<file path="config.mk">
export PLATFORM = ihp-sg13g2
export DESIGN_NAME = xbar_w_route_fifo_flat
export DESIGN_NICKNAME = d
export VERILOG_FILES = /design/src/rtl/xbar_w_route_fifo_pkg.sv /design/src/rtl/xbar_w_route_fifo_if.sv /design/src/rtl/xbar_w_route_fifo_idx_fifo.sv /design/src/rtl/xbar_w_route_fifo.sv /design/src/flat_wrapper.sv
export SDC_FILE = /design/constraint.sdc
export NUM_CORES = 1
export LEC_CHECK = 0
export ABC_AREA = 1
export BUFFER_PORTS_ARGS = -buffer_cell sg13g2_buf_2
export CORE_MARGIN = 30
export CORE_UTILIZATION = 25
export DETAILED_ROUTE_END_ITERATION = 12
export HOLD_SLACK_MARGIN = 0.12
export PLACE_DENSITY = 0.69
export SYNTH_ARGS = -nofsm -noshare
export SYNTH_HDL_FRONTEND = slang
export SYNTH_HIERARCHICAL = 1
export SYNTH_SLANG_ARGS = --single-unit
export TNS_END_PERCENT = 30
</file>
<file path="constraint.sdc">
create_clock -name clk_i -period 2.25 [get_ports clk_i]
set_input_delay 0.1125 -clock clk_i [delete_from_list [all_inputs] [get_ports clk_i]]
set_output_delay 0.1125 -clock clk_i [all_outputs]
set_load 0.01 [all_outputs]
</file>
<file path="src/rtl/xbar_w_route_fifo_pkg.sv">
// Shared types and constants for the crossbar W-channel routing stage.
// The route entry carries the AW length only when XBAR_W_LEN_CHECK_EN is defined.
package xbar_route_pkg;

  // Width needed to hold an index 0..n-1 (at least 1 bit).
  function automatic int unsigned idx_width(input int unsigned n);
    return (n > 1) ? $clog2(n) : 1;
  endfunction

  localparam int unsigned NoSlv     = 4;
  localparam int unsigned FifoDepth = 4;
  localparam int unsigned DataWidth = 64;
  localparam int unsigned UserWidth = 8;
  localparam int unsigned StrbWidth = DataWidth / 8;
  localparam int unsigned SelWidth  = idx_width(NoSlv + 1);

  typedef logic [SelWidth-1:0] sel_t;

  // The index one past the last real slave marks a decode error.
  localparam sel_t DECERR_SEL = sel_t'(NoSlv);

  typedef struct packed {
    sel_t       sel;
`ifdef XBAR_W_LEN_CHECK_EN
    logic [7:0] len;
`endif
  } route_entry_t;

  // Anything beyond the error code is folded onto it.
  function automatic sel_t sanitize_sel(input sel_t s);
    return (s > DECERR_SEL) ? DECERR_SEL : s;
  endfunction

endpackage

</file>
<file path="src/rtl/xbar_w_route_fifo_if.sv">
// AW routing handshake plus upstream and per-slave W channel bundle.
// slave modport: the routing stage; master modport: the upstream driver.
interface xbar_w_route_fifo_if;
  import xbar_route_pkg::*;

  logic                 aw_valid_i;
  logic                 aw_ready_o;
  sel_t                 aw_sel_i;
  logic [7:0]           aw_len_i;

  logic                 w_valid_i;
  logic                 w_ready_o;
  logic [DataWidth-1:0] w_data_i;
  logic [StrbWidth-1:0] w_strb_i;
  logic                 w_last_i;
  logic [UserWidth-1:0] w_user_i;

  logic [NoSlv-1:0]     mst_w_valid_o;
  logic [NoSlv-1:0]     mst_w_ready_i;
  logic [DataWidth-1:0] mst_w_data_o;
  logic [StrbWidth-1:0] mst_w_strb_o;
  logic                 mst_w_last_o;
  logic [UserWidth-1:0] mst_w_user_o;

  modport slave (
    input  aw_valid_i, aw_sel_i, aw_len_i,
    output aw_ready_o,
    input  w_valid_i, w_data_i, w_strb_i, w_last_i, w_user_i,
    output w_ready_o,
    output mst_w_valid_o, mst_w_data_o, mst_w_strb_o, mst_w_last_o, mst_w_user_o,
    input  mst_w_ready_i
  );

  modport master (
    output aw_valid_i, aw_sel_i, aw_len_i,
    input  aw_ready_o,
    output w_valid_i, w_data_i, w_strb_i, w_last_i, w_user_i,
    input  w_ready_o,
    input  mst_w_valid_o, mst_w_data_o, mst_w_strb_o, mst_w_last_o, mst_w_user_o,
    output mst_w_ready_i
  );

endinterface

</file>
<file path="src/rtl/xbar_w_route_fifo_idx_fifo.sv">
// Small synchronous FIFO of routing entries. No fall-through: a pushed entry
// becomes visible at head_o on the following cycle at the earliest.
// Depth must be a power of two so the pointers wrap naturally.
module xbar_idx_fifo
  import xbar_route_pkg::*;
#(
  parameter int unsigned Depth = 4
) (
  input  logic         clk_i,
  input  logic         rst_i,
  input  logic         push_i,
  input  route_entry_t data_i,
  input  logic         pop_i,
  output route_entry_t head_o,
  output logic         full_o,
  output logic         empty_o
);

  localparam int unsigned PtrW = idx_width(Depth);
  localparam int unsigned CntW = idx_width(Depth + 1);

  typedef logic [PtrW-1:0] ptr_t;
  typedef logic [CntW-1:0] cnt_t;

  route_entry_t mem_q [Depth];
  ptr_t         wr_ptr_q, wr_ptr_d;
  ptr_t         rd_ptr_q, rd_ptr_d;
  cnt_t         count_q, count_d;
  logic         do_push, do_pop;

  assign full_o  = (count_q == cnt_t'(Depth));
  assign empty_o = (count_q == '0);
  assign do_push = push_i && !full_o;
  assign do_pop  = pop_i && !empty_o;
  assign head_o  = mem_q[rd_ptr_q];

  // Pointer and occupancy next-state.
  always_comb begin
    wr_ptr_d = wr_ptr_q;
    rd_ptr_d = rd_ptr_q;
    count_d  = count_q;
    if (do_push) wr_ptr_d = wr_ptr_q + ptr_t'(1);
    if (do_pop)  rd_ptr_d = rd_ptr_q + ptr_t'(1);
    case ({do_push, do_pop})
      2'b10:   count_d = count_q + cnt_t'(1);
      2'b01:   count_d = count_q - cnt_t'(1);
      default: count_d = count_q;
    endcase
  end

  // Control state; cleared asynchronously so a reset discards all entries.
  always_ff @(posedge clk_i or posedge rst_i) begin
    if (rst_i) begin
      wr_ptr_q <= '0;
      rd_ptr_q <= '0;
      count_q  <= '0;
    end else begin
      wr_ptr_q <= wr_ptr_d;
      rd_ptr_q <= rd_ptr_d;
      count_q  <= count_d;
    end
  end

  // Entry storage; contents are only meaningful while counted as valid.
  always_ff @(posedge clk_i) begin
    if (do_push) mem_q[wr_ptr_q] <= data_i;
  end

endmodule

</file>
<file path="src/rtl/xbar_w_route_fifo.sv">
// W-channel steering stage behind the crossbar AW decoder. Each accepted AW
// records its slave index; W beats go to the head entry's slave until WLAST.
// Decode-error bursts are sunk locally.
// Optional: XBAR_W_LEN_CHECK_EN adds an AWLEN vs. beat-count checker
// (w_len_err_o); routing is identical either way.
module xbar_w_route_fifo #(
  parameter int unsigned FifoDepth = xbar_route_pkg::FifoDepth
) (
  input  logic                clk_i,
  input  logic                rst_i,
  xbar_w_route_fifo_if.slave  bus,
  output logic                decerr_w_done_o,
  output logic                empty_o
`ifdef XBAR_W_LEN_CHECK_EN
  ,
  output logic                w_len_err_o
`endif
);
  import xbar_route_pkg::*;

  route_entry_t     push_entry;
  route_entry_t     head;
  logic             fifo_full, fifo_empty;
  logic             push, pop;
  logic             w_ready;
  logic             head_is_err;
  logic [NoSlv-1:0] mst_valid;

  // aw_ready depends only on registered occupancy, never on the W side.
  assign bus.aw_ready_o = !fifo_full;
  assign push           = bus.aw_valid_i && !fifo_full;

  // Build the entry to store; out-of-range indices become the error code.
  always_comb begin
    push_entry     = '0;
    push_entry.sel = sanitize_sel(bus.aw_sel_i);
`ifdef XBAR_W_LEN_CHECK_EN
    push_entry.len = bus.aw_len_i;
`endif
  end

  xbar_idx_fifo #(
    .Depth (FifoDepth)
  ) u_fifo (
    .clk_i   (clk_i),
    .rst_i   (rst_i),
    .push_i  (push),
    .data_i  (push_entry),
    .pop_i   (pop),
    .head_o  (head),
    .full_o  (fifo_full),
    .empty_o (fifo_empty)
  );

  // Steer valid to the head slave and return its ready; sink error bursts.
  always_comb begin
    mst_valid   = '0;
    w_ready     = 1'b0;
    head_is_err = 1'b0;
    if (!fifo_empty) begin
      if (head.sel == DECERR_SEL) begin
        head_is_err = 1'b1;
        w_ready     = 1'b1;
      end else begin
        for (int unsigned i = 0; i < NoSlv; i++) begin
          if (head.sel == sel_t'(i)) begin
            mst_valid[i] = bus.w_valid_i;
            w_ready      = bus.mst_w_ready_i[i];
          end
        end
      end
    end
  end

  assign pop             = bus.w_valid_i && w_ready && bus.w_last_i;
  assign decerr_w_done_o = pop && head_is_err;
  assign empty_o         = fifo_empty;

  assign bus.w_ready_o     = w_ready;
  assign bus.mst_w_valid_o = mst_valid;
  assign bus.mst_w_data_o  = bus.w_data_i;
  assign bus.mst_w_strb_o  = bus.w_strb_i;
  assign bus.mst_w_last_o  = bus.w_last_i;
  assign bus.mst_w_user_o  = bus.w_user_i;

`ifdef XBAR_W_LEN_CHECK_EN
  // beat_cnt_q is the zero-based index of the next beat in the current burst,
  // so a well-formed burst carries WLAST exactly when the index equals AWLEN.
  logic [7:0] beat_cnt_q, beat_cnt_d;
  logic       len_err_q, len_err_d;
  logic       w_hs;

  assign w_hs = bus.w_valid_i && w_ready;

  // Beat index tracking and error detection per W handshake.
  always_comb begin
    beat_cnt_d = beat_cnt_q;
    len_err_d  = 1'b0;
    if (w_hs) begin
      if (bus.w_last_i) begin
        len_err_d  = (beat_cnt_q != head.len);
        beat_cnt_d = '0;
      end else begin
        len_err_d  = (beat_cnt_q == head.len);
        beat_cnt_d = beat_cnt_q + 8'd1;
      end
    end
  end

  // Register the counter and the one-cycle error pulse.
  always_ff @(posedge clk_i or posedge rst_i) begin
    if (rst_i) begin
      beat_cnt_q <= '0;
      len_err_q  <= 1'b0;
    end else begin
      beat_cnt_q <= beat_cnt_d;
      len_err_q  <= len_err_d;
    end
  end

  assign w_len_err_o = len_err_q;
`else
  logic unused_len;
  assign unused_len = ^bus.aw_len_i;
`endif

endmodule

</file>
<file path="src/flat_wrapper.sv">
// flat-port wrapper written by rule: the top's interface ports become plain ports
module xbar_w_route_fifo_flat import xbar_route_pkg::*;
#(
  parameter int unsigned FifoDepth = xbar_route_pkg::FifoDepth
)
  (clk_i, rst_i, decerr_w_done_o, empty_o, bus_aw_valid_i, bus_aw_sel_i, bus_aw_len_i, bus_aw_ready_o, bus_w_valid_i, bus_w_data_i, bus_w_strb_i, bus_w_last_i, bus_w_user_i, bus_w_ready_o, bus_mst_w_valid_o, bus_mst_w_data_o, bus_mst_w_strb_o, bus_mst_w_last_o, bus_mst_w_user_o, bus_mst_w_ready_i);
  xbar_w_route_fifo_if bus_i ();
  input  logic clk_i;
  input  logic rst_i;
  output logic decerr_w_done_o;
  output logic empty_o;
  input wire logic [$bits(bus_i.aw_valid_i)-1:0] bus_aw_valid_i;
  input wire logic [$bits(bus_i.aw_sel_i)-1:0] bus_aw_sel_i;
  input wire logic [$bits(bus_i.aw_len_i)-1:0] bus_aw_len_i;
  output wire logic [$bits(bus_i.aw_ready_o)-1:0] bus_aw_ready_o;
  input wire logic [$bits(bus_i.w_valid_i)-1:0] bus_w_valid_i;
  input wire logic [$bits(bus_i.w_data_i)-1:0] bus_w_data_i;
  input wire logic [$bits(bus_i.w_strb_i)-1:0] bus_w_strb_i;
  input wire logic [$bits(bus_i.w_last_i)-1:0] bus_w_last_i;
  input wire logic [$bits(bus_i.w_user_i)-1:0] bus_w_user_i;
  output wire logic [$bits(bus_i.w_ready_o)-1:0] bus_w_ready_o;
  output wire logic [$bits(bus_i.mst_w_valid_o)-1:0] bus_mst_w_valid_o;
  output wire logic [$bits(bus_i.mst_w_data_o)-1:0] bus_mst_w_data_o;
  output wire logic [$bits(bus_i.mst_w_strb_o)-1:0] bus_mst_w_strb_o;
  output wire logic [$bits(bus_i.mst_w_last_o)-1:0] bus_mst_w_last_o;
  output wire logic [$bits(bus_i.mst_w_user_o)-1:0] bus_mst_w_user_o;
  input wire logic [$bits(bus_i.mst_w_ready_i)-1:0] bus_mst_w_ready_i;
  assign bus_i.aw_valid_i = bus_aw_valid_i;
  assign bus_i.aw_sel_i = bus_aw_sel_i;
  assign bus_i.aw_len_i = bus_aw_len_i;
  assign bus_aw_ready_o = bus_i.aw_ready_o;
  assign bus_i.w_valid_i = bus_w_valid_i;
  assign bus_i.w_data_i = bus_w_data_i;
  assign bus_i.w_strb_i = bus_w_strb_i;
  assign bus_i.w_last_i = bus_w_last_i;
  assign bus_i.w_user_i = bus_w_user_i;
  assign bus_w_ready_o = bus_i.w_ready_o;
  assign bus_mst_w_valid_o = bus_i.mst_w_valid_o;
  assign bus_mst_w_data_o = bus_i.mst_w_data_o;
  assign bus_mst_w_strb_o = bus_i.mst_w_strb_o;
  assign bus_mst_w_last_o = bus_i.mst_w_last_o;
  assign bus_mst_w_user_o = bus_i.mst_w_user_o;
  assign bus_i.mst_w_ready_i = bus_mst_w_ready_i;
  xbar_w_route_fifo #(.FifoDepth(FifoDepth)) u_core (.clk_i(clk_i), .rst_i(rst_i), .bus(bus_i), .decerr_w_done_o(decerr_w_done_o), .empty_o(empty_o));
endmodule
</file>
Word-level counts from Yosys, hierarchy flattened
Memory sizes are Yosys's and may differ from the RTL's.
Index checks and enable logic that the tools add are counted.
W data, S select, Z words.

word-level totals
  flip-flop bits (word level) = 7
  RAM bits = 12
  input port bits = 100
  output and inout bits = 89
  word-level logic and storage cells = 45
  memories kept = 1

operators by class
  add/sub/neg operators = 4
  magnitude comparators = 1
  equal/unequal tests = 7
  multiplexer cells = 18
  reductions and logical operators = 11

memories
  name                 depth  width  read ports  clocked after Yosys merged registers in  wr ports  line                              source
  u_core.u_fifo.mem_q  4      3      1           0                                        1         xbar_w_route_fifo_idx_fifo.sv:25  route_entry_t mem_q [Depth];

operator list
  kind                   number
  $mux W1                14
  $mux W4                2
  $eq A3 B2 Y1 const B   2
  $eq A3 B3 Y1 const B   2
  $logic_and A1 B1 Y1    6
  $logic_not A3 Y1       2
  $pmux W3 S2            1
  $add A2 B1 Y2 const B  2
  $add A3 B1 Y3 const B  1
  $eq A3 B1 Y1 const B   1
  $gt A3 B3 Y1 const B   1
  $mux W3                1
  $sub A3 B1 Y3 const B  1
  $eq A2 B1 Y1 const B   1
  $eq A2 B2 Y1 const B   1
  $logic_not A1 Y1       2
  $reduce_bool A2 Y1     1

Longest topological paths before layout
Gate-level depths: netlist (run 1).
An unclocked memory read counts as a cell.

  depth in word-level cells = 13
  gate-level depth with buffers = 16
  gate-level depth less buffers = 15

Hierarchy
The synthesis (run 1) kept the hierarchy.

modules (own cells, without submodules)
  module             instances  cells an instance  area an instance (um^2)  seq. area each (um^2)
  xbar_idx_fifo      1          106                1683.6                   930.8
  xbar_w_route_fifo  1          112                865.5                    0.0

Least setup slack after synthesis (run 1)
No wires, ideal clock.

  path kind = reg-to-reg
  start = register u_core.u_fifo.rd_ptr_q[0]
  end = register u_core.u_fifo.count_q[0]
  setup time = 123 ps
  arrival time = 1340 ps
  required time = 2127 ps
  setup slack = 787 ps
  stages on the path, launching flop included = 14
  path buffers = 1
  clock period less this slack = 1463 ps
  cell sequence = dfrbpq_1 > buf_2 > inv_1 > nand2_1 > a22oi_1 > nand3_1 > nor2b_2 > nor3_2 > nor2_1 > inv_1 > a21oi_1 > nand2_1 > and2_1 > xnor2_1

RTL lines
  what                    line                              source
  from (decl)             xbar_w_route_fifo_idx_fifo.sv:27  ptr_t rd_ptr_q, rd_ptr_d;
  from (signal assigned)  xbar_w_route_fifo_idx_fifo.sv:59  rd_ptr_q <= rd_ptr_d;
  to (signal assigned)    xbar_w_route_fifo_idx_fifo.sv:60  count_q <= count_d;
  to (decl)               xbar_w_route_fifo_idx_fifo.sv:28  cnt_t count_q, count_d;

==> results of run 1 <==
==> flip-flops by register name (all words and copies together) (netlist names) <==
name,flops
u_core/u_fifo/wr_ptr_q,2
u_core/u_fifo/rd_ptr_q,2
u_core/u_fifo/count_q,3
u_core/u_fifo/mem_q,12
==> per-stage QoR <==
step | hold slack, ns | setup WS [ns]
finish | 0.1953 | 0.5018
global route | 0.2022 | 0.2811
CTS | 0.1914 | 0.4977
detailed placement | 0.2250 | 0.5091
global placement | 0.2250 | 0.5438
floorplan | 0.2603 | 0.7868
==> power groups by stage <==
| stage | combinational [mW] | sequential [mW] | clock, mW |
|---|---|---|---|
| detailed placement | 0.536 | 0.750 | 0 |
| global route | 0.602 | 0.756 | 0.173 |
| CTS | 0.538 | 0.745 | 0.162 |
| finish | 0.529 | 0.743 | 0.155 |
| floorplan | 0.463 | 0.720 | 0 |
| global placement | 0.523 | 0.748 | 0 |
==> cells by family (layout without fill, tap and decap cells) <==
logic type / Yosys count / in the layout / synth area share
mux: 1 / 1 / 0.007830
buf+inv: 105 / 49 / 0.2861
flops: 19 / 19 / 0.3651
compound gates: 23 / 23 / 0.08608
xor+xnor: 6 / 6 / 0.03417
simple gates: 63 / 63 / 0.2178
other cells: 1 / 12 / 0.002847
==> final cells by class <==
| class | instances | area, um2 |
|---|---|---|
| Inverter | 23 | 132.5 |
| Tie cell | 12 | 87.09 |
| Clock buffer | 5 | 72.58 |
| Timing Repair Buffer | 20 | 181.4 |
| Sequential cell | 19 | 930.8 |
| Multi-Input combinational cell | 93 | 881.8 |
| Clock inverter | 1 | 5.443 |
| Fill cell | 714 | 7568 |
==> final timing paths <==
kind	to	slack, ns	cells past startpoint
min	u_core/u_fifo/mem_q[3][2]	0.20	3
min in group asynchronous	u_core/u_fifo/wr_ptr_q[1]	0.28	2
min reg2reg	u_core/u_fifo/wr_ptr_q[0]	0.28	1
max	u_core/u_fifo/count_q[0]	0.50	12
max reg2reg	u_core/u_fifo/count_q[0]	0.50	12
max in group asynchronous	u_core/u_fifo/rd_ptr_q[1]	1.94	2
==> synthesized netlist by cell type, drive strengths merged <==
master,number,area (um2)
a22oi,3,32.55
nor2,10,79.83
nor3,4,58.06
buf,82,596.9
o21ai,12,108.9
and2,1,9.072
xnor2,6,87.09
tiehi,1,7.258
a21oi,8,78.02
inv,23,132.5
nand4,1,10.89
nand2,36,290.3
nand3,5,45.36
dfrbpq,19,930.8
mux2,1,19.96
nor2b,4,39.92
nor4,2,21.77
==> critical path, delay by kind of cell (launching register included) <==
kind                   cells  cell delay [ns]
XOR/XNOR                   1             0.08
buffers and inverters      2             0.21
AO/OA/AOI/OAI              2             0.35
AND/OR/NAND/NOR            7             0.75
flip-flops                 1             0.25
==> layer usage <==
metal | share of wire | vias up | track usage
Metal5 | 0 | - | 0
Metal4 | 0.030 | 0 | 0.003806
Metal3 | 0.54 | 34 | 0.04139
Metal2 | 0.43 | 419 | 0.03875
Metal1 | - | 510 | -
==> metrics.md, run 1 <==
| Metric | Value |
|---|---|
| Post-DP HPWL | about 3200 um |
| Least-Margin Pin Slew | about 0.31 ns |
| Iteration-0 DRC Markers | 12 |
| Metal3 wire len | approximately 2100 um |
| Max Clk Rate | 572.0 MHz |
| Unique masters post-synth | 25 |
| Internal Power | 960.5 uW |
| CTS Hold Buffers Added | 0 |
| H-tree depth | 2 |
| Leakage power | about 480 nW |
| Area delta synth->final | -10.11% |
| GP Congestion | about 0.5 |
| Final Hold Fails | 0 |
| Mapped Area | approximately 2500 um2 |
| Critical Path, Cell by Cell | inv_1 > nand2_1 > a22oi_1 > nand3_1 > nor2b_2 > nor3_2 > nor2_1 > inv_1 > a21oi_1 > nand2_1 > and2_1 > xnor2_1 |
| Worst-skew pair later-pin latency | between 0.15 and 0.2 ns |
| Power Dens Cells | approximately 620 nW/um2 |
| Final worst path period need | around 1.7 ns |
| Syn_area_per_cell | 11.69 um2 |
| Crit start category | flop |
| Max-fanout violation count | 0 |
| CP max stage delay | 0.27 ns |
| Via density | about 5.6 |
| GRT overflow | 0 |
| Tapcells | 0 |
| Wire length on Metal2 | between 1500 and 2000 um |
| Yosys warnings | 5 |
| Gate Count Post-Synth | 218 |
| Power Total | around 1.4 mW |
| Drt drc | 0 |
| Period utilization | 0.7770 |
| Register bit count reported by yosys | 19 |
| Type of the worst setup path | flop to flop |
| CP endpoint kind | flop |
| DP Cell Count | 167 |
| Diodes inserted | 0 |
| First drt pass iteration count | 4 |
| Fin cells | 173 |
| Ratio of cells with drive above 1 in the final layout | 0.2486 |
| Part of the power in combinational logic | 0.371 |
| Setup Buffers After CTS | 0 |
| Post-route ant nets | 0 |
| First-pass GRT wire length | between 5000 and 6000 um |
| Status | finished clean |
| Hold Startpoint | bus_aw_sel_i[2] |
| Clock Pin Slew Worst Setup and Hold Paths | about 0.040 ns |
| Pin count of the biggest net entering global routing | 9 |
| Cell area after layout | 2292 um2 |
| Buffers on Ports | 20 |
| Leading cell types in the layout, fill and taps excluded | nand2_1 (28), inv_1 (22), buf_2 (20) |
| Slew Limit Headroom | 0.8766 |
| Setup Skew | between 0.002 and 0.003 ns |
| Sw frac | 0.3265 |
| Total track usage | 0.02103 |
| Drt wl/cell | roughly 23 um |
| Post-Route WL | 3930 um |
| Layout Utilization | 0.2324 |
| Critical path fanouts, max | 8 |
| Metal4 WL | 118 um |
| Sequential cell area fraction in the yosys report | 0.3651 |
| Final net count | between 200 and 300 |
| HP Class | input port to flop |
| Vias | a little under 1000 |
| Most common cell after layout, fill and taps aside | nand2_1 |
| RSZ-0062 raised after global routing | false |
| FP Rows | 26 |
| TritonCTS clock tree | done |
| Max Cap Viol | 0 |
| Initial core utilization | 0.2586 |
| CP startpoint | u_core/u_fifo/rd_ptr_q[0] |
| Setup-failing EPs final | 0 |
| Initial antenna violation count | 0 |
| CP Data Required Time | 2.32 ns |
| Clock root buffer | buf_4 |
| Slew Limit Fails | 0 |
| R2r startpoint | u_core/u_fifo/rd_ptr_q[0] |
| Vias in the first global route | 1003 |
| Die area | 25910 um2 |
| Data arrival time of the critical path | between 1.5 and 2 ns |
| Die Ht | approximately 160 um |
| Clk pwr share | 0.109 |
| Reg power frac | 0.521 |
| Num CTS Buffers | 5 |
| Die width | 161.0 um |
| Slowest cell on the critical path | a22oi_1 |
| CTS Sinks | 19 |
| Maximum VDD drop | between 9 and 10 mV |
| Switching power | approximately 470 uW |
| Clock buffer depth | 2 |
| Post-CTS sizing | 0 |
| Cell area after placement | roughly 2200 um2 |
| # IOs | 189 |
| Core footprint | 9859 um2 |
| Total Neg Setup Slack | 0 ns |
No activity file was read; power rests on OpenSTA's default activity.
==> run 2: changes to the inputs <==
--- a/config.mk
+++ b/config.mk
@@ -5,7 +5,7 @@
 export SDC_FILE = /design/constraint.sdc
 export NUM_CORES = 1
 export LEC_CHECK = 0
-export ABC_AREA = 1
+export ABC_AREA = 0
 export BUFFER_PORTS_ARGS = -buffer_cell sg13g2_buf_2
 export CORE_MARGIN = 30
 export CORE_UTILIZATION = 25
==> constraint.sdc (replaced) <==
create_clock -name clk_i -period 1.7 [get_ports clk_i]
set_input_delay 0.085 -clock clk_i [delete_from_list [all_inputs] [get_ports clk_i]]
set_output_delay 0.085 -clock clk_i [all_outputs]
set_load 0.01 [all_outputs]
==> run 2 against run 1 <==
  * Via count down 9.0%
  * Sequential power up 36%
  * Utilization down 0.18 points
  * First-iteration DRC count rose to 3.2 times the previous value
  * Routed wire length up 4.7%
  * Largest cell class unchanged
  * Clock skew up 0.0035 ns
  * Non-clock buffer count up 6
  * Count of clock-buffer cells in the layout unchanged
  * Synthesized cell count down 17%
==> metrics.md, run 2 <==
| Metric | Value |
|---|---|
| CP Data Required Time | about 1.8 ns |
| Final Hold Fails | 0 |
| Vias in the first global route | roughly 950 |
| Num CTS Buffers | 5 |
| Die Ht | 161.4 um |
| Unique masters post-synth | 32 |
| GRT overflow | 0 |
| Layout Utilization | 0.2306 |
| DP Cell Count | roughly 130 |
| Area contributors post-synth | dfrbpq_1 (36%), buf_1 (23%), mux2_1 (9.9%) |
| Gate Count Post-Synth | between 150 and 200 |
| WHS Path Cells | 2 |
| Total track usage | 0.02119 |
| Least-Margin Pin Slew | about 0.21 ns |
| Setup Buffers After CTS | 0 |
| Max-fanout violation count | 0 |
| Final worst path period need | about 1.5 ns |
| Leading cell types in the layout, fill and taps excluded | buf_2 (20), dfrbpq_1 (18), mux2_1 (14) |
| Area delta synth->final | -11.21% |
| CP endpoint kind | flop |
| Most flops, register | u_core/u_fifo/mem_q |
| Clock Pin Slew Worst Setup and Hold Paths | around 0.040 ns |
| Initial antenna violation count | 0 |
| Power Dens Cells | 850.5 nW/um2 |
| HP Class | input port to flop |
| Via density | ~6.3 |
| Maximum VDD drop | 4.942 mV |
| Fin cells | 140 |
| Max Clk Rate | between 600 and 700 MHz |
| First-pass GRT wire length | roughly 6000 um |
| Sequential cell area fraction in the yosys report | 0.3618 |
| Final net count | 241 |
| Regs by FF count | u_core/u_fifo/mem_q x12, u_core/u_fifo/count_q x3 |
| Hold Startpoint | bus_aw_sel_i[2] |
| Fill count | about 700 |
| Type of the worst setup path | flop to flop |
| R2R Setup Slk | 0.15 ns |
| Total Neg Setup Slack | 0 ns |
| Final worst slack | ~0.15 ns |
| Worst-skew pair later-pin latency | roughly 0.19 ns |
| Die area | approximately 26000 um2 |
| Slew Limit Fails | 0 |
| First drt pass iteration count | 4 |
| Post-Route WL | 4113 um |
| Clock buffer depth | 2 |
| R2R Path End | u_core/u_fifo/count_q[2] |
| CTS Sinks | 19 |
| Slew Limit Headroom | 0.9165 |
| Diodes inserted | 0 |
| Die width | approximately 160 um |
| Critical path fanouts, max | 6 |
| Max Cap Viol | 0 |
| Vias | 876 |
| Core footprint | approximately 10000 um2 |
| Synth cell count leaders | buf_1 (82), dfrbpq_1 (19), mux2_1 (14) |
| Tapcells | 0 |
| FP Rows | 26 |
| Period utilization | 0.9092 |
| Max reg flops | 12 |
| Initial core utilization | 0.2597 |
| Setup-failing EPs final | 0 |
| Crit start category | flop |
| Synth top area share | 0.3618 |
| Setup Skew | a little over 0.006 ns |
| Iteration-0 DRC Markers | 38 |
| Data arrival time of the critical path | around 1.6 ns |
| Synth area leader | dfrbpq_1 |
| R2r worst-path depth | 8 |
| Ratio of cells with drive above 1 in the final layout | 0.2500 |
| Status | finished clean |
| GP Congestion | just over 0.5 |
| Mapped Area | 2573 um2 |
| Register bit count reported by yosys | 19 |
| Ys flop type | dfrbpq_1 |
| # IOs | 189 |
| Post-route ant nets | 0 |
| R2r startpoint | u_core/u_fifo/rd_ptr_q[0] |
| Drt wl/cell | ~29 um |
| Yosys warnings | 5 |
| Buffers on Ports | 20 |
| H-tree depth | 2 |
| Top-count cell post-synth | buf_1 |
| Most common cell after layout, fill and taps aside | buf_2 |
| Post-DP HPWL | between 3000 and 4000 um |
| Dpl ws | approximately 0.066 ns |
| TritonCTS clock tree | done |
| Pin count of the biggest net entering global routing | 9 |
| Clock root buffer | buf_4 |
| Worst Hold End | u_core/u_fifo/mem_q[0][2] |
| RSZ-0062 raised after global routing | false |
| Leakage power | between 400 and 500 nW |
| Drt drc | 0 |
| Syn_area_per_cell | ~14 um2 |
==> run 2: worst max-delay path by stage <==
stage,from,to
floorplan,u_core/u_fifo/rd_ptr_q[0],u_core/u_fifo/count_q[0]
global placement,u_core/u_fifo/rd_ptr_q[0],u_core/u_fifo/count_q[2]
detailed placement,u_core/u_fifo/rd_ptr_q[0],u_core/u_fifo/rd_ptr_q[1]
CTS,u_core/u_fifo/rd_ptr_q[0],u_core/u_fifo/rd_ptr_q[1]
global route,u_core/u_fifo/rd_ptr_q[0],u_core/u_fifo/rd_ptr_q[1]
finish,u_core/u_fifo/rd_ptr_q[0],u_core/u_fifo/count_q[2]
==> run 2: logic make-up after synthesis <==
family / synth area share
muxes: 0.1432
buffers and inverters: 0.2729
AOI/OAI and AO/OA: 0.04512
DFF: 0.3618
and+or+nand+nor: 0.1516
xor gates and xnor gates: 0.02257
other: 0.002821
==> run 2: where the power goes <==
| group | switching (mW) | total [mW] | internal, mW |
|---|---|---|---|
| logic | 0.314 | 0.723 | 0.409 |
| registers | 0.113 | 1.01 | 0.896 |
| clock network | 0.100 | 0.210 | 0.110 |
| total | 0.528 | 1.94 | 1.41 |
==> run 2: per-stage QoR <==
stage | power [mW] | cell area (um2) | hold WS (ns)
after floorplan | 1.679 | 2653 | 0.2141
after global placement | 1.730 | 2205 | 0.1700
after detailed placement | 1.752 | 2205 | 0.1700
after CTS | 1.965 | 2283 | 0.1232
after global routing | 2.061 | 2284 | 0.1248
final | 1.943 | 2284 | 0.1271
==> run 2: final cells by class <==
type | count | area [um2] | share of cell area
inverters | 5 | 29.03 | 0.01271
flip-flops and latches | 19 | 932.6 | 0.4083
multi-input cells | 72 | 932.6 | 0.4083
repair buffers | 26 | 225.0 | 0.09849
clock inverters | 1 | 5.443 | 0.002383
clock buffers | 5 | 72.58 | 0.03177
tie cells | 12 | 87.09 | 0.03813
==> run 2: critical path, cell delays in order, from the launching register on <==
cell	delay (ns)
dfrbpq_2	0.25
mux4_1	0.30
or2_1	0.13
a22oi_1	0.10
a21oi_1	0.08
buf_1	0.13
nor2b_1	0.19
a21oi_1	0.11
nor3_1	0.11
==> run 2: what timing repair did <==
action                                 CTS  global route
gates resized for setup                  0             1
setup endpoints to repair                0             4
hold buffers                             0             0
endpoints found under the hold margin    0             0
==> run 2: metal layers <==
layer	track usage	wire, um
Metal5	0	0
Metal2	0.03999	1772
Metal3	0.04114	2209
Metal4	0.003620	131
==> run 3: changes to the inputs <==
==> constraint.sdc (replaced) <==
create_clock -name clk_i -period 1.7 [get_ports clk_i]
set_input_delay 0.17 -clock clk_i [delete_from_list [all_inputs] [get_ports clk_i]]
set_output_delay 0.17 -clock clk_i [all_outputs]
set_load 0.01 [all_outputs]
==> run 3 against run 2 <==
  * Design area is 0.71% higher
  * Combinational power is 2% higher
  * Power is 0.66% higher
  * Via count is 0.34% lower
  * Register-to-register slack hardly changed
  * Global-route usage hardly changed
  * Cell count stayed put
  * Critical path depth is 1 higher
  * Flip-flop and latch count stayed put
  * Sequential share of layout area is 0.29 points lower
==> metrics.md, run 3 (synthesized netlist as in run 2, its figures left out) <==
| Metric | Value |
|---|---|
| Diodes inserted | 0 |
| TritonCTS clock tree | done |
| Final worst path period need | about 1.6 ns |
| Final net count | 241 |
| CTS Sinks | 19 |
| CTS Hold Buffers Added | 0 |
| HP Class | input port to flop |
| Power Total | a little under 2 mW |
| Layout Utilization | 0.2322 |
| CP max stage delay | approximately 0.32 ns |
| Tapcells | 0 |
| Max reg flops | 12 |
| Post-Route WL | between 4000 and 5000 um |
| GRT overflow | 0 |
| Initial core utilization | 0.2597 |
| Period utilization | 0.9133 |
| Slew Limit Fails | 0 |
| Setup Buffers After CTS | 0 |
| Crit start category | flop |
| Vias | ~870 |
| Slew Limit Headroom | 0.9170 |
| Total Neg Setup Slack | 0 ns |
| CP endpoint kind | flop |
| RSZ-0062 raised after global routing | false |
| Cell area after placement | between 2000 and 2500 um2 |
| Leading cell types in the layout, fill and taps excluded | buf_2 (20), dfrbpq_1 (18), mux2_1 (14) |
| Max Cap Viol | 0 |
| Die width | between 150 and 200 um |
| Post-route ant nets | 0 |
| Via density | between 6 and 7 |
| # IOs | 189 |
| Ratio of cells with drive above 1 in the final layout | 0.2571 |
| Crit path buffers/inverters | 2 |
| Die area | 26060 um2 |
| Initial antenna violation count | 0 |
| Setup-failing EPs final | 0 |
| Pin count of the biggest net entering global routing | 9 |
| Max-fanout violation count | 0 |
| Status | finished clean |
| Vias in the first global route | 948 |
| Metal3 wire len | around 2200 um |
| Area of the multi-input gates | a little over 900 um2 |
| Die Ht | between 150 and 200 um |
| Worst-skew pair later-pin latency | 0.18 ns |
| Clock Pin Slew Worst Setup and Hold Paths | ~0.04 ns |
| Cell area after layout | 2301 um2 |
| Clock root buffer | buf_4 |
| CP Data Required Time | between 1.5 and 2 ns |
| Final Hold Fails | 0 |
| Iteration-0 DRC Markers | 24 |
| Setup Skew | approximately 0.0025 ns |
| Wire length on Metal2 | ~1700 um |
| Data arrival time of the critical path | 1.63 ns |
| CP delay by family, top | multiplexers |
| First-pass GRT wire length | approximately 6000 um |
| Fill count | between 600 and 700 |
| Power Dens Cells | 850.1 nW/um2 |
| Most flops, register | u_core/u_fifo/mem_q |
| Sequential cell area | 932.6 um2 |
| Core footprint | between 9000 and 10000 um2 |
| Post-CTS sizing | 0 |
| Drt wl/cell | about 29 um |
| Metal4 WL | between 100 and 150 um |
| Clock buffer depth | 2 |
| Most common cell after layout, fill and taps aside | buf_2 |
| Regs by FF count | u_core/u_fifo/mem_q x12, u_core/u_fifo/count_q x3 |
| Slowest cell on the critical path | mux4_1 |
| Total track usage | 0.02092 |
| FP Rows | 26 |
| Buffers on Ports | 20 |
| Area delta synth->final | -10.58% |
| Num CTS Buffers | 5 |
| H-tree depth | 2 |
| Drt drc | 0 |
| Critical Path, Cell by Cell | mux4_1 > mux2_1 > nand3b_1 > a21oi_1 > buf_8 > buf_1 > nand2b_1 > nor2b_1 > a21o_1 |
| Max Clk Rate | 644.1 MHz |
| GP Congestion | slightly above 0.5 |
| Critical path fanouts, max | 8 |
| First drt pass iteration count | 4 |
| Post-DP HPWL | roughly 3300 um |
| Maximum VDD drop | a little over 6 mV |
| Least-Margin Pin Slew | ~0.21 ns |
| Leakage power | between 400 and 500 nW |
| Type of the worst setup path | flop to flop |
## run 3: final timing paths
check,slack [ns],startpoint,to,cells past startpoint
worst max register to register,0.15,u_core/u_fifo/rd_ptr_q[0],u_core/u_fifo/count_q[0],9
max in group asynchronous,1.33,rst_i,u_core/u_fifo/wr_ptr_q[1],2
worst min register to register,0.31,u_core/u_fifo/wr_ptr_q[0],u_core/u_fifo/wr_ptr_q[0],1
worst max-delay path,0.15,u_core/u_fifo/rd_ptr_q[0],u_core/u_fifo/count_q[0],9
min in group asynchronous,0.35,rst_i,u_core/u_fifo/rd_ptr_q[0],2
worst min-delay path,0.21,bus_aw_sel_i[2],u_core/u_fifo/mem_q[2][2],2
## run 3: layout make-up
type / instances / share of cell area
inverter: 5 / 0.01262
clock inverter: 1 / 0.002366
multi-input combinational: 72 / 0.4054
tie: 12 / 0.03785
sequential: 19 / 0.4054
clock buffer: 5 / 0.03155
timing repair buffer: 26 / 0.1049
## run 3: report_power, final
| part | switching (mW) | internal [mW] |
|---|---|---|
| Combinational | 0.312 | 0.422 |
| Clock | 0.0985 | 0.110 |
| Sequential | 0.117 | 0.896 |
## run 3: per-stage QoR
step                setup slack (ns)  instances  hold slack [ns]
finish                        0.1474        140           0.2108
floorplan                     0.2286        193           0.2780
CTS                          0.03799        140           0.2103
global placement              0.1036        134           0.2960
detailed placement           0.06622        134           0.3019
global route                 0.01236        140           0.2066
## run 3: metal layers
| metal | global-route usage | up-vias | part of all wire |
|---|---|---|---|
| Metal5 | 0 | - | 0 |
| Metal4 | 0.003620 | 0 | 0.036 |
| Metal3 | 0.04128 | 48 | 0.55 |
| Metal2 | 0.03861 | 391 | 0.41 |
| Metal1 | - | 434 | - |
